$ cat src/rtl/tisaradc_pkg.sv
// Shared constants, lane packing helpers and the saturating correction math
// for the time-interleaved SAR ADC lane capture stage.
package tisaradc_pkg;

  localparam int LANES   = 8;
  localparam int BITS    = 9;
  localparam int FRAME_W = LANES * BITS;

  localparam logic signed [BITS:0] SAT_HI = {2'b00, {(BITS-1){1'b1}}};
  localparam logic signed [BITS:0] SAT_LO = {2'b11, {(BITS-1){1'b0}}};

  typedef enum logic [0:0] {
    CAL_IDLE  = 1'b0,
    CAL_ACCUM = 1'b1
  } cal_state_e;

  function automatic logic [BITS-1:0] lane_get(input logic [FRAME_W-1:0] frame, input int lane);
    return frame[lane*BITS +: BITS];
  endfunction

  function automatic logic [FRAME_W-1:0] lane_put(input logic [FRAME_W-1:0] frame, input int lane,
                                                  input logic [BITS-1:0] word);
    logic [FRAME_W-1:0] f;
    f = frame;
    f[lane*BITS +: BITS] = word;
    return f;
  endfunction

  // Subtracting the mid-code from an offset-binary word is an MSB flip.
  function automatic logic [BITS-1:0] ob_to_tc(input logic [BITS-1:0] raw);
    return raw ^ {1'b1, {(BITS-1){1'b0}}};
  endfunction

  function automatic logic signed [BITS:0] lane_sub(input logic [BITS-1:0] a, input logic [BITS-1:0] b);
    return $signed({a[BITS-1], a}) - $signed({b[BITS-1], b});
  endfunction

  function automatic logic [BITS-1:0] saturate(input logic signed [BITS:0] c);
    logic [BITS-1:0] r;
    if (c > SAT_HI) begin
      r = SAT_HI[BITS-1:0];
    end else if (c < SAT_LO) begin
      r = SAT_LO[BITS-1:0];
    end else begin
      r = c[BITS-1:0];
    end
    return r;
  endfunction

endpackage

$ cat src/rtl/tisaradc_frame_fifo.sv
// Show-ahead synchronous FIFO; pointers carry one extra bit so that full and
// empty are distinguishable. A write while full only lands if a pop frees a slot.
module tisaradc_frame_fifo #(
  parameter int WIDTH = 72,
  parameter int DEPTH = 4
) (
  input  logic             clock,
  input  logic             reset_n,
  input  logic             wr_en,
  input  logic [WIDTH-1:0] wr_data,
  input  logic             rd_en,
  output logic [WIDTH-1:0] rd_data,
  output logic             full,
  output logic             empty
);

  localparam int AW = $clog2(DEPTH);
  localparam logic [AW:0] PTR_ONE = {{AW{1'b0}}, 1'b1};

  logic [WIDTH-1:0] mem_r [DEPTH];
  logic [AW:0]      wr_ptr_r;
  logic [AW:0]      rd_ptr_r;
  logic             push_s;
  logic             pop_s;

  // Flags, handshake qualification and the head-entry view.
  always_comb begin
    empty   = (wr_ptr_r == rd_ptr_r);
    full    = (wr_ptr_r[AW] != rd_ptr_r[AW]) && (wr_ptr_r[AW-1:0] == rd_ptr_r[AW-1:0]);
    pop_s   = rd_en && !empty;
    push_s  = wr_en && (!full || pop_s);
    rd_data = empty ? {WIDTH{1'b0}} : mem_r[rd_ptr_r[AW-1:0]];
  end

  // Pointer registers.
  always_ff @(posedge clock) begin
    if (!reset_n) begin
      wr_ptr_r <= {(AW+1){1'b0}};
      rd_ptr_r <= {(AW+1){1'b0}};
    end else begin
      if (push_s) wr_ptr_r <= wr_ptr_r + PTR_ONE;
      if (pop_s)  rd_ptr_r <= rd_ptr_r + PTR_ONE;
    end
  end

  // Storage array; contents are don't-care while empty.
  always_ff @(posedge clock) begin
    if (push_s) mem_r[wr_ptr_r[AW-1:0]] <= wr_data;
  end

endmodule

$ cat src/rtl/tisaradc_lane_capture.sv
// Capture, offset-correct and buffer 8-lane TI-SAR ADC frames. Defining
// TISARADC_CAL_ACCUM_EN builds the per-lane mean measurement for calibration.
module tisaradc_lane_capture
  import tisaradc_pkg::*;
#(
  parameter int FIFO_DEPTH = 4,
  parameter int AVG_LOG2   = 10
) (
  input  logic               clock,
  input  logic               reset_n,
  input  logic               in_valid,
  input  logic [FRAME_W-1:0] adc_data,
  input  logic [FRAME_W-1:0] lane_offset,
  output logic               out_valid,
  input  logic               out_ready,
  output logic [FRAME_W-1:0] out_data,
  output logic               overflow,
  input  logic               ovf_clear,
  input  logic               cal_start,
  output logic               cal_busy,
  output logic               cal_done,
  output logic [FRAME_W-1:0] cal_mean
);

  logic               v1_r;
  logic [FRAME_W-1:0] raw_r;
  logic               v2_r;
  logic [FRAME_W-1:0] corr_r;
  logic [FRAME_W-1:0] s_frame_s;
  logic [FRAME_W-1:0] corr_s;
  logic               fifo_full_s;
  logic               fifo_empty_s;
  logic               drop_s;
  logic               overflow_r;

  // Stage 1: frame capture.
  always_ff @(posedge clock) begin
    if (!reset_n) begin
      v1_r  <= 1'b0;
      raw_r <= {FRAME_W{1'b0}};
    end else begin
      v1_r <= in_valid;
      if (in_valid) raw_r <= adc_data;
    end
  end

  // Per-lane two's complement conversion and saturating offset subtraction.
  always_comb begin
    s_frame_s = {FRAME_W{1'b0}};
    corr_s    = {FRAME_W{1'b0}};
    for (int i = 0; i < LANES; i++) begin
      s_frame_s = lane_put(s_frame_s, i, ob_to_tc(lane_get(raw_r, i)));
    end
    for (int i = 0; i < LANES; i++) begin
      corr_s = lane_put(corr_s, i, saturate(lane_sub(lane_get(s_frame_s, i), lane_get(lane_offset, i))));
    end
  end

  // Stage 2: corrected frame register.
  always_ff @(posedge clock) begin
    if (!reset_n) begin
      v2_r   <= 1'b0;
      corr_r <= {FRAME_W{1'b0}};
    end else begin
      v2_r <= v1_r;
      if (v1_r) corr_r <= corr_s;
    end
  end

  tisaradc_frame_fifo #(
    .WIDTH (FRAME_W),
    .DEPTH (FIFO_DEPTH)
  ) u_fifo (
    .clock   (clock),
    .reset_n (reset_n),
    .wr_en   (v2_r),
    .wr_data (corr_r),
    .rd_en   (out_ready),
    .rd_data (out_data),
    .full    (fifo_full_s),
    .empty   (fifo_empty_s)
  );

  assign out_valid = !fifo_empty_s;
  assign drop_s    = v2_r && fifo_full_s && !(out_valid && out_ready);
  assign overflow  = overflow_r;

  // Sticky drop flag; a drop outranks a simultaneous clear.
  always_ff @(posedge clock) begin
    if (!reset_n) begin
      overflow_r <= 1'b0;
    end else if (drop_s) begin
      overflow_r <= 1'b1;
    end else if (ovf_clear) begin
      overflow_r <= 1'b0;
    end
  end

`ifdef TISARADC_CAL_ACCUM_EN
  localparam int ACC_W = BITS + AVG_LOG2;

  cal_state_e          cal_state_r;
  cal_state_e          cal_state_nx;
  logic [FRAME_W-1:0]  s2_r;
  logic signed [ACC_W-1:0] acc_r     [LANES];
  logic signed [ACC_W-1:0] acc_sum_s [LANES];
  logic [AVG_LOG2-1:0] cnt_r;
  logic                cal_done_r;
  logic [FRAME_W-1:0]  cal_mean_r;
  logic [FRAME_W-1:0]  mean_s;
  logic                clr_s;
  logic                add_s;
  logic                fin_s;

  // Uncorrected samples travel alongside the corrected frame.
  always_ff @(posedge clock) begin
    if (!reset_n) begin
      s2_r <= {FRAME_W{1'b0}};
    end else if (v1_r) begin
      s2_r <= s_frame_s;
    end
  end

  // Running sums; the top BITS bits of a sum are its arithmetic shift by AVG_LOG2.
  always_comb begin
    mean_s = {FRAME_W{1'b0}};
    for (int i = 0; i < LANES; i++) begin
      acc_sum_s[i] = acc_r[i] + {{AVG_LOG2{s2_r[i*BITS+BITS-1]}}, lane_get(s2_r, i)};
      mean_s = lane_put(mean_s, i, acc_sum_s[i][AVG_LOG2 +: BITS]);
    end
  end

  // Calibration next-state and control.
  always_comb begin
    cal_state_nx = cal_state_r;
    clr_s        = 1'b0;
    add_s        = 1'b0;
    fin_s        = 1'b0;
    case (cal_state_r)
      CAL_IDLE: begin
        if (cal_start) begin
          clr_s        = 1'b1;
          cal_state_nx = CAL_ACCUM;
        end else begin
          cal_state_nx = CAL_IDLE;
        end
      end
      CAL_ACCUM: begin
        if (v2_r) begin
          add_s = 1'b1;
          if (cnt_r == {AVG_LOG2{1'b1}}) begin
            fin_s        = 1'b1;
            cal_state_nx = CAL_IDLE;
          end else begin
            cal_state_nx = CAL_ACCUM;
          end
        end else begin
          cal_state_nx = CAL_ACCUM;
        end
      end
      default: cal_state_nx = CAL_IDLE;
    endcase
  end

  // Calibration state, accumulators and result registers.
  always_ff @(posedge clock) begin
    if (!reset_n) begin
      cal_state_r <= CAL_IDLE;
      cnt_r       <= {AVG_LOG2{1'b0}};
      cal_done_r  <= 1'b0;
      cal_mean_r  <= {FRAME_W{1'b0}};
      for (int i = 0; i < LANES; i++) acc_r[i] <= {ACC_W{1'b0}};
    end else begin
      cal_state_r <= cal_state_nx;
      if (clr_s) begin
        cnt_r      <= {AVG_LOG2{1'b0}};
        cal_done_r <= 1'b0;
        for (int i = 0; i < LANES; i++) acc_r[i] <= {ACC_W{1'b0}};
      end else if (add_s) begin
        cnt_r <= cnt_r + {{(AVG_LOG2-1){1'b0}}, 1'b1};
        for (int i = 0; i < LANES; i++) acc_r[i] <= acc_sum_s[i];
        if (fin_s) begin
          cal_done_r <= 1'b1;
          cal_mean_r <= mean_s;
        end
      end
    end
  end

  assign cal_busy = (cal_state_r == CAL_ACCUM);
  assign cal_done = cal_done_r;
  assign cal_mean = cal_mean_r;
`else
  logic cal_unused_s;
  assign cal_unused_s = cal_start & (AVG_LOG2 != 0);
  assign cal_busy     = 1'b0;
  assign cal_done     = 1'b0;
  assign cal_mean     = {FRAME_W{1'b0}};
`endif

endmodule

$ cat config.mk
export PLATFORM = ihp-sg13g2
export DESIGN_NAME = tisaradc_lane_capture
export DESIGN_NICKNAME = d
export VERILOG_FILES = /design/src/rtl/tisaradc_pkg.sv /design/src/rtl/tisaradc_frame_fifo.sv /design/src/rtl/tisaradc_lane_capture.sv
export SDC_FILE = /design/constraint.sdc
export NUM_CORES = 1
export LEC_CHECK = 0
export BUFFER_PORTS_ARGS = -buffer_cell sg13g2_buf_2
export CORE_ASPECT_RATIO = 0.7
export CORE_UTILIZATION = 55
export DETAILED_ROUTE_END_ITERATION = 10
export GPL_ROUTABILITY_DRIVEN = 0
export PLACE_DENSITY_LB_ADDON = 0.25
export SLEW_MARGIN = 20
export SYNTH_ARGS = -nofsm -noshare
export SYNTH_HDL_FRONTEND = slang
export SYNTH_SLANG_ARGS = --single-unit
$ cat constraint.sdc
create_clock -name clock -period 1.81 [get_ports clock]
set_input_delay 0.0905 -clock clock [delete_from_list [all_inputs] [get_ports clock]]
set_output_delay 0.0905 -clock clock [all_outputs]
set_load 0.01 [all_outputs]
$ cat ihp-sg13g2_excerpts/config.mk
# From ihp-sg13g2/config.mk (excerpt)
# The design's config.mk overrides what is set with ?=.
export DONT_USE_CELLS += \
sg13g2_lgcp_1 \
sg13g2_sighold \
sg13g2_slgcp_1 \
sg13g2_dfrbp_2
export MIN_ROUTING_LAYER    ?= Metal2
export MAX_ROUTING_LAYER    ?= Metal5
$ cat ihp-sg13g2_excerpts/tech.lef
# From ihp-sg13g2/lef/sg13g2_tech.lef (excerpt)
LAYER Metal2
  TYPE ROUTING ;
  DIRECTION VERTICAL ;
  PITCH 0.48 ;
  WIDTH 0.20 ;
END Metal2
LAYER Metal3
  TYPE ROUTING ;
  DIRECTION HORIZONTAL ;
  PITCH 0.42 ;
  WIDTH 0.20 ;
END Metal3
LAYER Metal4
  TYPE ROUTING ;
  DIRECTION VERTICAL ;
  PITCH 0.48 ;
  WIDTH 0.20 ;
END Metal4
LAYER Metal5
  TYPE ROUTING ;
  DIRECTION HORIZONTAL ;
  PITCH 0.42 ;
  WIDTH 0.20 ;
END Metal5
# From ihp-sg13g2/lef/sg13g2_stdcell.lef (excerpt)
SITE CoreSite
  CLASS CORE ;
  SIZE 0.48 BY 3.78 ;
END CoreSite
$ cat ihp-sg13g2_excerpts/setRC.tcl
# From ihp-sg13g2/setRC.tcl (excerpt)
# Resistance in kohm and capacitance in pF, per um of wire. Final timing uses extracted values instead.
set_layer_rc -layer Metal2 -resistance 2.53519E-03 -capacitance 1.69121E-04
set_layer_rc -layer Metal3 -resistance 1.54329E-03 -capacitance 1.82832E-04
set_layer_rc -layer Metal4 -resistance 6.31424E-04 -capacitance 1.66454E-04
set_layer_rc -layer Metal5 -resistance 6.84051E-04 -capacitance 8.57431E-05
set_wire_rc -signal -resistance 2.07259E-03 -capacitance 1.73072E-04
set_wire_rc -clock -resistance 2.48603E-03 -capacitance 1.44812E-04
$ cat ihp-sg13g2_excerpts/cells.lib
/* Parts of the Liberty data used for synthesis and timing (excerpt, values as in the source).
   Cells: for some kinds of gate, the type with the most instances after synthesis. It also covers
   part of the worst setup path after synthesis. Delay tables are given for some arcs of that path.
   Of an arc's conditions, only those that set its delay on the path are kept. The other tables are
   samples, cut to their first index points. Other cells, attributes and tables are omitted. */
/* ihp-sg13g2/lib/sg13g2_stdcell_typ_1p20V_25C.lib */
library (sg13g2_stdcell_typ_1p20V_25C) {
  delay_model : table_lookup;
  capacitive_load_unit (1,pf);
  leakage_power_unit : "1pW";
  time_unit : "1ns";
  voltage_unit : "1V";
  input_threshold_pct_fall : 50;
  input_threshold_pct_rise : 50;
  nom_temperature : 25;
  nom_voltage : 1.2;
  output_threshold_pct_fall : 50;
  output_threshold_pct_rise : 50;
  slew_lower_threshold_pct_fall : 20;
  slew_lower_threshold_pct_rise : 20;
  slew_upper_threshold_pct_fall : 80;
  slew_upper_threshold_pct_rise : 80;
  operating_conditions (sg13g2_stdcell_typ_1p20V_25C) {
    process : 1;
    temperature : 25;
    voltage : 1.2;
  }
  lu_table_template (TIMING_DELAY_7x7ds1) {
    variable_1 : input_net_transition;
    variable_2 : total_output_net_capacitance;
  }
  power_lut_template (passive_POWER_7x1ds1) {
    variable_1 : input_transition_time;
  }
  cell (sg13g2_a221oi_1) {
    area : 14.5152;
    pin (Y) {
      direction : "output";
      function : "!((A1*A2)+(B1*B2)+C1)";
      max_capacitance : 0.3;
      timing () {
        related_pin : "B1";
        timing_sense : negative_unate;
        timing_type : combinational;
        when : "(A1 * !A2 * B2 * !C1)";
        cell_rise (TIMING_DELAY_7x7ds1) {
          index_1 ("0.0186, 0.0966, 0.174, 0.3294, 0.6408, 1.263, 2.5074");
          index_2 ("0.001, 0.0234, 0.039, 0.0648, 0.108, 0.18, 0.3");
          values ( \
            "0.0954356, 0.296232, 0.433787, 0.660945, 1.04095, 1.67418, 2.72955", \
            "0.122105, 0.32595, 0.464102, 0.691878, 1.0722, 1.70558, 2.76193", \
            "0.141586, 0.351917, 0.490416, 0.718543, 1.0994, 1.73289, 2.78956", \
            "0.169938, 0.40228, 0.54362, 0.772564, 1.15366, 1.78748, 2.84372", \
            "0.207464, 0.48954, 0.64349, 0.881386, 1.26593, 1.90095, 2.95675", \
            "0.254606, 0.618826, 0.801697, 1.06937, 1.4767, 2.12261, 3.17955", \
            "0.323366, 0.80188, 1.03714, 1.36095, 1.83484, 2.5348, 3.6255" \
          );
        }
      }
    }
    pin (A1) {
      direction : "input";
      capacitance : 0.00296655;
    }
    pin (A2) {
      direction : "input";
      capacitance : 0.00300247;
    }
    pin (B1) {
      direction : "input";
      capacitance : 0.00292453;
    }
    pin (B2) {
      direction : "input";
      capacitance : 0.00302059;
    }
    pin (C1) {
      direction : "input";
      capacitance : 0.0028559;
    }
  }
  cell (sg13g2_buf_1) {
    area : 7.2576;
    cell_leakage_power : 110.317;
    pin (X) {
      direction : "output";
      function : "A";
      max_capacitance : 0.3;
    }
    pin (A) {
      direction : "input";
      capacitance : 0.00226339;
    }
  }
  cell (sg13g2_dfrbpq_1) {
    area : 48.9888;
    cell_leakage_power : 510.516;
    pin (Q) {
      direction : "output";
      function : "IQ";
      max_capacitance : 0.3;
      timing () {
        related_pin : "CLK";
        timing_sense : non_unate;
        timing_type : rising_edge;
        cell_rise (TIMING_DELAY_7x7ds1) {
          index_1 ("0.0186, 0.0966, 0.174, 0.3294, 0.6408, 1.263, 2.5074");
          index_2 ("0.001, 0.0234, 0.039, 0.0648, 0.108, 0.18, 0.3");
          values ( \
            "0.156312, 0.221556, 0.264872, 0.336742, 0.456284, 0.655461, 0.98727", \
            "0.193883, 0.259702, 0.303134, 0.374646, 0.494267, 0.693571, 1.02603", \
            "0.219552, 0.28525, 0.328671, 0.400172, 0.519756, 0.718981, 1.05283", \
            "0.258003, 0.323679, 0.367198, 0.438686, 0.558207, 0.75734, 1.0894", \
            "0.313349, 0.378983, 0.422406, 0.494019, 0.613563, 0.812697, 1.14462", \
            "0.389671, 0.455303, 0.498808, 0.570266, 0.689911, 0.889149, 1.22102", \
            "0.492522, 0.55849, 0.601935, 0.673454, 0.793027, 0.992345, 1.32417" \
          );
        }
      }
    }
    pin (CLK) {
      direction : "input";
      capacitance : 0.00276968;
      internal_power () {
        rise_power (passive_POWER_7x1ds1) {
          index_1 ("0.0186, 0.0966, 0.174");
          values ( \
            "0.0110468, 0.0106605, 0.0106869" \
          );
        }
      }
    }
    pin (D) {
      direction : "input";
      capacitance : 0.00141962;
    }
    pin (RESET_B) {
      direction : "input";
      capacitance : 0.00508666;
    }
    ff (IQ,IQN) {
      clear : "RESET_B'";
      clocked_on : "CLK";
      next_state : "D";
    }
  }
  cell (sg13g2_mux2_1) {
    area : 18.144;
    cell_leakage_power : 246.339;
    pin (X) {
      direction : "output";
      function : "(!S*A0)+(S*A1)";
      max_capacitance : 0.3;
    }
    pin (A0) {
      direction : "input";
      capacitance : 0.00278055;
    }
    pin (A1) {
      direction : "input";
      capacitance : 0.00288461;
    }
    pin (S) {
      direction : "input";
      capacitance : 0.00505031;
    }
  }
}
---- Word-level counts from Yosys, hierarchy flattened ----
Memories as Yosys holds them, arrays and structs flattened. A register that Yosys moved wholly into a read port is not among the register bits.
Index checks and enable logic that the tools add are counted.
storage, ports and cells
  word-level logic and storage cells ...... 78
  flip-flop bits (word level) ............. 153
  memory bits (writable) .................. 288
  output and inout port bits .............. 148
  memories kept ........................... 1
  input bits .............................. 150
operators by class
  muxes and demuxes ....................... 23
  add/subtract/negate cells ............... 10
  bitwise operators ....................... 8
  equality and inequality tests ........... 3
  order comparisons ....................... 16
  reduce and logical (&&, ||, !) cells .... 10
memories
  name          words  bits a word  read ports  clocked after memory_dff  write ports  RTL line                   RTL
  u_fifo.mem_r  4      72           1           1                         1            tisaradc_frame_fifo.sv:20  logic [WIDTH-1:0] mem_r [DEPTH];
operators with widths
  operator                                                        number
  two-way mux 9 bit                                               16
  greater-than comparator 10 x 9 -> 1 bit, second input constant  8
  < comparator 10 x 9 -> 1 bit, second input constant             8
  subtractor 9 x 9 -> 10 bit                                      8
  two-way mux 72 bit                                              1
  NOT 1 bit                                                       8
  adder 3 x 1 -> 3 bit, second input constant                     2
  logical AND 1 bit                                               5
  two-way mux 1 bit                                               4
  two-way mux 2 bit                                               2
  == test 3 bit                                                   1
  zero test 1 bit                                                 3
  == test 2 bit                                                   1
  nonzero test 2 bit                                              1
  logical OR 1 bit                                                1
  inequality test 1 bit                                           1

---- Longest topological paths before layout ----
  depth after elaboration ................. 7
  depth in mapped cells ................... 13
  depth with buffers taken out ............ 9

---- Cells and area by module ----
Synthesis repeated with hierarchy kept, for this count alone.
unflattened totals
  cell total of the unflattened synthesis .. 2115
  area total of the unflattened synthesis .. 42255.0 sq um
by module, submodules not included
  module                 cells an instance  area each (sq um)  times used  seq. area each (sq um)
  tisaradc_frame_fifo    826                24556.1            1           14500.7
  tisaradc_lane_capture  1289               17698.9            1           7201.4

---- Worst setup path before layout ----
Ideal clock, no wire load.
  path kind ............................... register to register
  start point ............................. reg raw_r[28]
  end point ............................... reg corr_r[28]
  stages on the path, launching flop included .. 14
  required time ........................... 1.683 ns
  clock period less this slack ............ 1.520 ns
  arrival ................................. 1.393 ns
  buffers on the path ..................... 4
  slack ................................... 0.290 ns
  setup time .............................. 0.127 ns
  cell sequence ........................... dfrbpq_1 -> buf_8 -> nand2b_2 -> a221oi_1 -> buf_2 -> a21oi_2 -> o21ai_1 -> buf_2 -> a221oi_1 -> nor4_2 -> nand3_1 -> buf_4 -> and2_1 -> o21ai_1
on the way
  cells in the longest elaborated chain, start to end .. 4
  elaborated cells between the ends (all ways) .. 5
  those cells by class .................... add/sub (1); order compare (2); mux (2)
RTL lines
  element                         RTL line                     RTL
  start, declared                 tisaradc_lane_capture.sv:26  logic [FRAME_W-1:0] raw_r;
  start signal, assigned          tisaradc_lane_capture.sv:40  raw_r <= {FRAME_W{1'b0}};
  start signal, assigned          tisaradc_lane_capture.sv:43  if (in_valid) raw_r <= adc_data;
  subtractor 9 x 9 -> 10 bit (*)  tisaradc_pkg.sv:35           return $signed({a[BITS-1], a}) - $signed({b[BITS-1], b});
  < comparator 10 x 9 -> 1 bit    tisaradc_pkg.sv:42           end else if (c < SAT_LO) begin
  two-way mux 9 bit               tisaradc_pkg.sv:42
  two-way mux 9 bit (*)           tisaradc_pkg.sv:40           if (c > SAT_HI) begin
  end signal, assigned            tisaradc_lane_capture.sv:63  corr_r <= {FRAME_W{1'b0}};
  end signal, assigned            tisaradc_lane_capture.sv:66  if (v1_r) corr_r <= corr_s;
  end, declared                   tisaradc_lane_capture.sv:28  logic [FRAME_W-1:0] corr_r;
Mark *: on every way between the ends. The rest lies on a longest branch, timed or not.
A chain may end at the register's enable or synchronous reset.

---- Final worst setup path ----
  start point ............................. reg raw_r[46]
  end point ............................... reg corr_r[51]
Same word-level chain as after synthesis.

---- Cells and area after synthesis, for the excerpt's cell types ----
instances and area
  library cell                   number  area of all instances (sq um)
  dfrbpq_1                       443     21702.0
  buf_1                          266     1930.5
  mux2_1                         246     4463.4
  a221oi_1                       45      653.2
  types not in the excerpt (34)  1248    13665.6
  total                          2248    42414.7

---- Worst setup path after synthesis, arc by arc ----
Ideal clock, no wire load.
start of the path
  path kind ............................... register to register
  launch clock arrival .................... 0.0000 ns
arc by arc
  library cell  timing arc  edges         input transition (ns)  output load (pF)  arc delay (ns)  arrival at the output (ns)
  dfrbpq_1      CLK -> Q    rise -> rise  0.0000                 0.0087            0.1698          0.1698
  buf_8         A -> X      rise -> rise  0.0467                 0.0177            0.0761          0.2458
  nand2b_2      B -> Y      rise -> fall  0.0237                 0.0060            0.0402          0.2860
  a221oi_1      B1 -> Y     fall -> rise  0.0342                 0.0027            0.1157          0.4018
  buf_2         A -> X      rise -> rise  0.1045                 0.0156            0.1187          0.5205
  a21oi_2       A2 -> Y     rise -> fall  0.0463                 0.0118            0.0743          0.5948
  o21ai_1       A1 -> Y     fall -> rise  0.0563                 0.0027            0.0924          0.6872
  buf_2         A -> X      rise -> rise  0.0666                 0.0154            0.1013          0.7885
  a221oi_1      C1 -> Y     rise -> fall  0.0445                 0.0058            0.0461          0.8346
  nor4_2        A -> Y      fall -> rise  0.0897                 0.0190            0.2424          1.0770
  nand3_1       B -> Y      rise -> fall  0.2193                 0.0036            0.1222          1.1991
  buf_4         A -> X      fall -> fall  0.0793                 0.0131            0.1000          1.2991
  and2_1        A -> X      fall -> fall  0.0272                 0.0031            0.0654          1.3645
  o21ai_1       B1 -> Y     fall -> rise  0.0220                 0.0014            0.0287          1.3932
end of the path
  arrival ................................. 1.3932 ns
  required time ........................... 1.6827 ns
  slack ................................... 0.2895 ns

==> impl_metrics.toml <==
[cells_and_area]
area_growth_pct = 21.7
multiInputGateArea_sq_mm = 0.0178
fin_nets = 3161
diodes = 0
register_area_sq_mm = 0.0217
finalInstanceArea_sq_mm = 0.0516
layout.cells.non_filler = 3010
fill_cells = 3541
drive_above_1_share_pct = 12.6

[placed_design]
place.port_buffers = 222
placed_area_sq_mm = 0.0471
hpwl_um = 63000
dp.cells = 2831
dpl_worst_slack_ps = -63.4

[pwr]
ir_drop_v = 0.00787
powerDensity_mw_per_mm2 = 478
leakagePower_nw = 1880
power_mw = 24.7

[drt]
route.metal4.wl_um = 2250
routedWlPerCell_um = 27.1
via_per_inst = 5.71
drt-metal2-wl_um = 45700
drc = 0
routed-wl-metal3_um = 33700
ant_nets = 0
drt-initial-drc-count = 912
vias = 17200
finalWirelength_um = 81600
drt_first_pass_iters = 5

[global_route]
grt_pass1_vias = 17800
grt_overflow = 0
grt_max_degree = 9
grt_pass1_wl_um = 125000
grt_usage_pct = 10.5
antenna_found_initial = 0

[timing]
relSlewSlack_pct = 87.3
fmax_mhz = 562
hold_viol_final = 0
final_max_slew_viol_count = 0
fin_crit_ps = 1780
fin_ws_ps = 30.3
timing.hold.ws_ps = 31.9
tightest_slew_ps = 319
fin_crit_sh_pct = 98.3
rsz0062_at_grt = "yes"
setup_viol = 0
skew_ps = 6.67
drv_fanout = 0

[synth]
synth_most_common_cell = "dfrbpq_1"
syn_area_per_cell_sq_um = 18.9
ys_types = 38
ys_seq_elements = 443
yosysSeqAreaShare_pct = 51.2
synth_top_area_cell = "dfrbpq_1"
synthesis.area_sq_mm = 0.0424
yosysWarnings = 1
yosys-top-cells-count = "443 x dfrbpq_1, 266 x buf_1, 246 x mux2_1, 198 x nand2_1, 136 x a21oi_1"
synthTopCellsByArea = "dfrbpq_1 51%, mux2_1 11%, mux4_1 6.5%"
synth_top_area_share_pct = 51.2
ys.flop_type = "dfrbpq_1"
syn-instance-count = 2248

[floorplan]
n_tap_cell = 0
die_h_um = 267
die_w_um = 367
start_util_pct = 55.5
ios = 298
die_area_sq_mm = 0.0981
row_count = 61
core_area_sq_mm = 0.0764

[clock_network]
clock_latency_ps = 280
numClockSinks = 443
root_buffer = "buf_16"
cts_buffers = 65
cts_tree = "done"
path_clk_slew_ps = 30
h-tree-depth = 3
clockBufferDepth = 3

[setup_path]
critPathLaunchType = "flop"
critPathMaxStageDelay_ps = 280
cp.required_ps = 1970
crit_chain = "nor2b_1 -> a21oi_1 -> a221oi_1 -> a22oi_1 -> a21o_1 -> nand3_1 -> nand3_1 -> a22oi_1 -> nor3_1"
crit_arrival_ps = 1940
cp_slowest_cell = "nand3_1"
end_kind = "flop"
crit_fanout = 6
critPathKind = "reg2reg"
path_delay_family = "compound AO/OA/AOI/OAI gates"
cp_num_buf_inv = 0

[min_path]
hold_path.class = "in2reg"

[status]
outcome = "finished clean"

[run]
maxCapViolations = 0
## worst min-delay path, delay by kind of cell
family / cells / cell delay [ps]
AOI/OAI and AO/OA: 1 / 50
and+or+nand+nor: 1 / 50
buffers and inverters: 1 / 80
## metrics by stage
step                      utilization [%]  setup TNS, ps
after floorplan                         -              0
after global placement               61.6              0
after detailed placement             61.6           -260
after CTS                            67.1              0
after global routing                 67.6           -523
final                                67.6              0
## cell type report
type | instances | share of cell area [%]
flip-flops and latches | 443 | 42.0
multi-input cells | 1415 | 34.5
repair buffers | 510 | 9.80
tie cells | 517 | 7.27
clock buffers | 66 | 5.80
inverters | 59 | 0.622
## repair_timing
item                       in CTS  in global routing
setup buffers                   3                 38
resized for setup               0                 12
hold buffers                   72                  0
pin swaps                       2                 26
hold endpoints to repair       72                  0
setup endpoints to repair      72                 66
## path summary, 6_finish.rpt
path,from,end,slack [ps],depth (start not counted)
max,raw_r[46]$_SDFFE_PN0P_,corr_r[51]$_SDFFE_PN0P_,30,9
min,adc_data[2],raw_r[2]$_SDFFE_PN0P_,30,3
max reg2reg,raw_r[46]$_SDFFE_PN0P_,corr_r[51]$_SDFFE_PN0P_,30,9
min reg2reg,u_fifo.mem_r[1][12]$_DFFE_PP_,u_fifo.mem_r[1][12]$_DFFE_PP_,280,2
## power breakdown
| part | switching, mW | internal (mW) |
|---|---|---|
| clock network | 2.82 | 5.30 |
| registers | 0.252 | 13.9 |
| logic | 1.09 | 1.26 |
## per-layer routing
metal | vias up | share of wire (%) | global-route usage, %
Metal5 | - | 0 | 0
Metal4 | 0 | 2.8 | 0.267
Metal3 | 337 | 41 | 16.2
Metal2 | 7885 | 56 | 26.6
Metal1 | 8971 | - | -
## flip-flops by register name (all words and copies together), names as in the netlist, named ones only
name	cells
corr_r	72
v2_r	1
v1_r	1
u_fifo.wr_ptr_r	3
overflow	1
raw_r	72
u_fifo.mem_r	288
u_fifo.rd_ptr_r	3
## cells by family (layout without fill, tap and decap cells)
kind of cell,Yosys count,after routing,synth area share [%]
other cells,2,517,0.0342
xor+xnor,92,92,3.15
mux,318,318,17.0
buf+inv,388,635,6.94
simple gates,657,657,13.3
flops,443,443,51.2
compound gates,348,348,8.41
## placed cells by master (no fill, tap or decap), types with 9 or more instances in the layout
cell type and count:
and3_1 9, nor2b_1 48, a22oi_1 13, nand2b_1 129, xor2_1 28, xnor2_1 64
nor3_1 15, and2_1 94, or2_1 22, nand4_1 10, dlygate4sd3_1 72, nand3_1 26
a221oi_1 45, a21oi_1 135, o21ai_1 119, a21o_1 26, buf_4 10, nand2_1 198
dfrbpq_1 441, inv_1 59, nand3b_1 9, buf_16 66, nor2_1 72, a21oi_2 10
tielo 74, tiehi 443, buf_8 9, buf_2 267, mux4_1 72, buf_1 152
mux2_1 246
(Power assumes the default switching activity.)
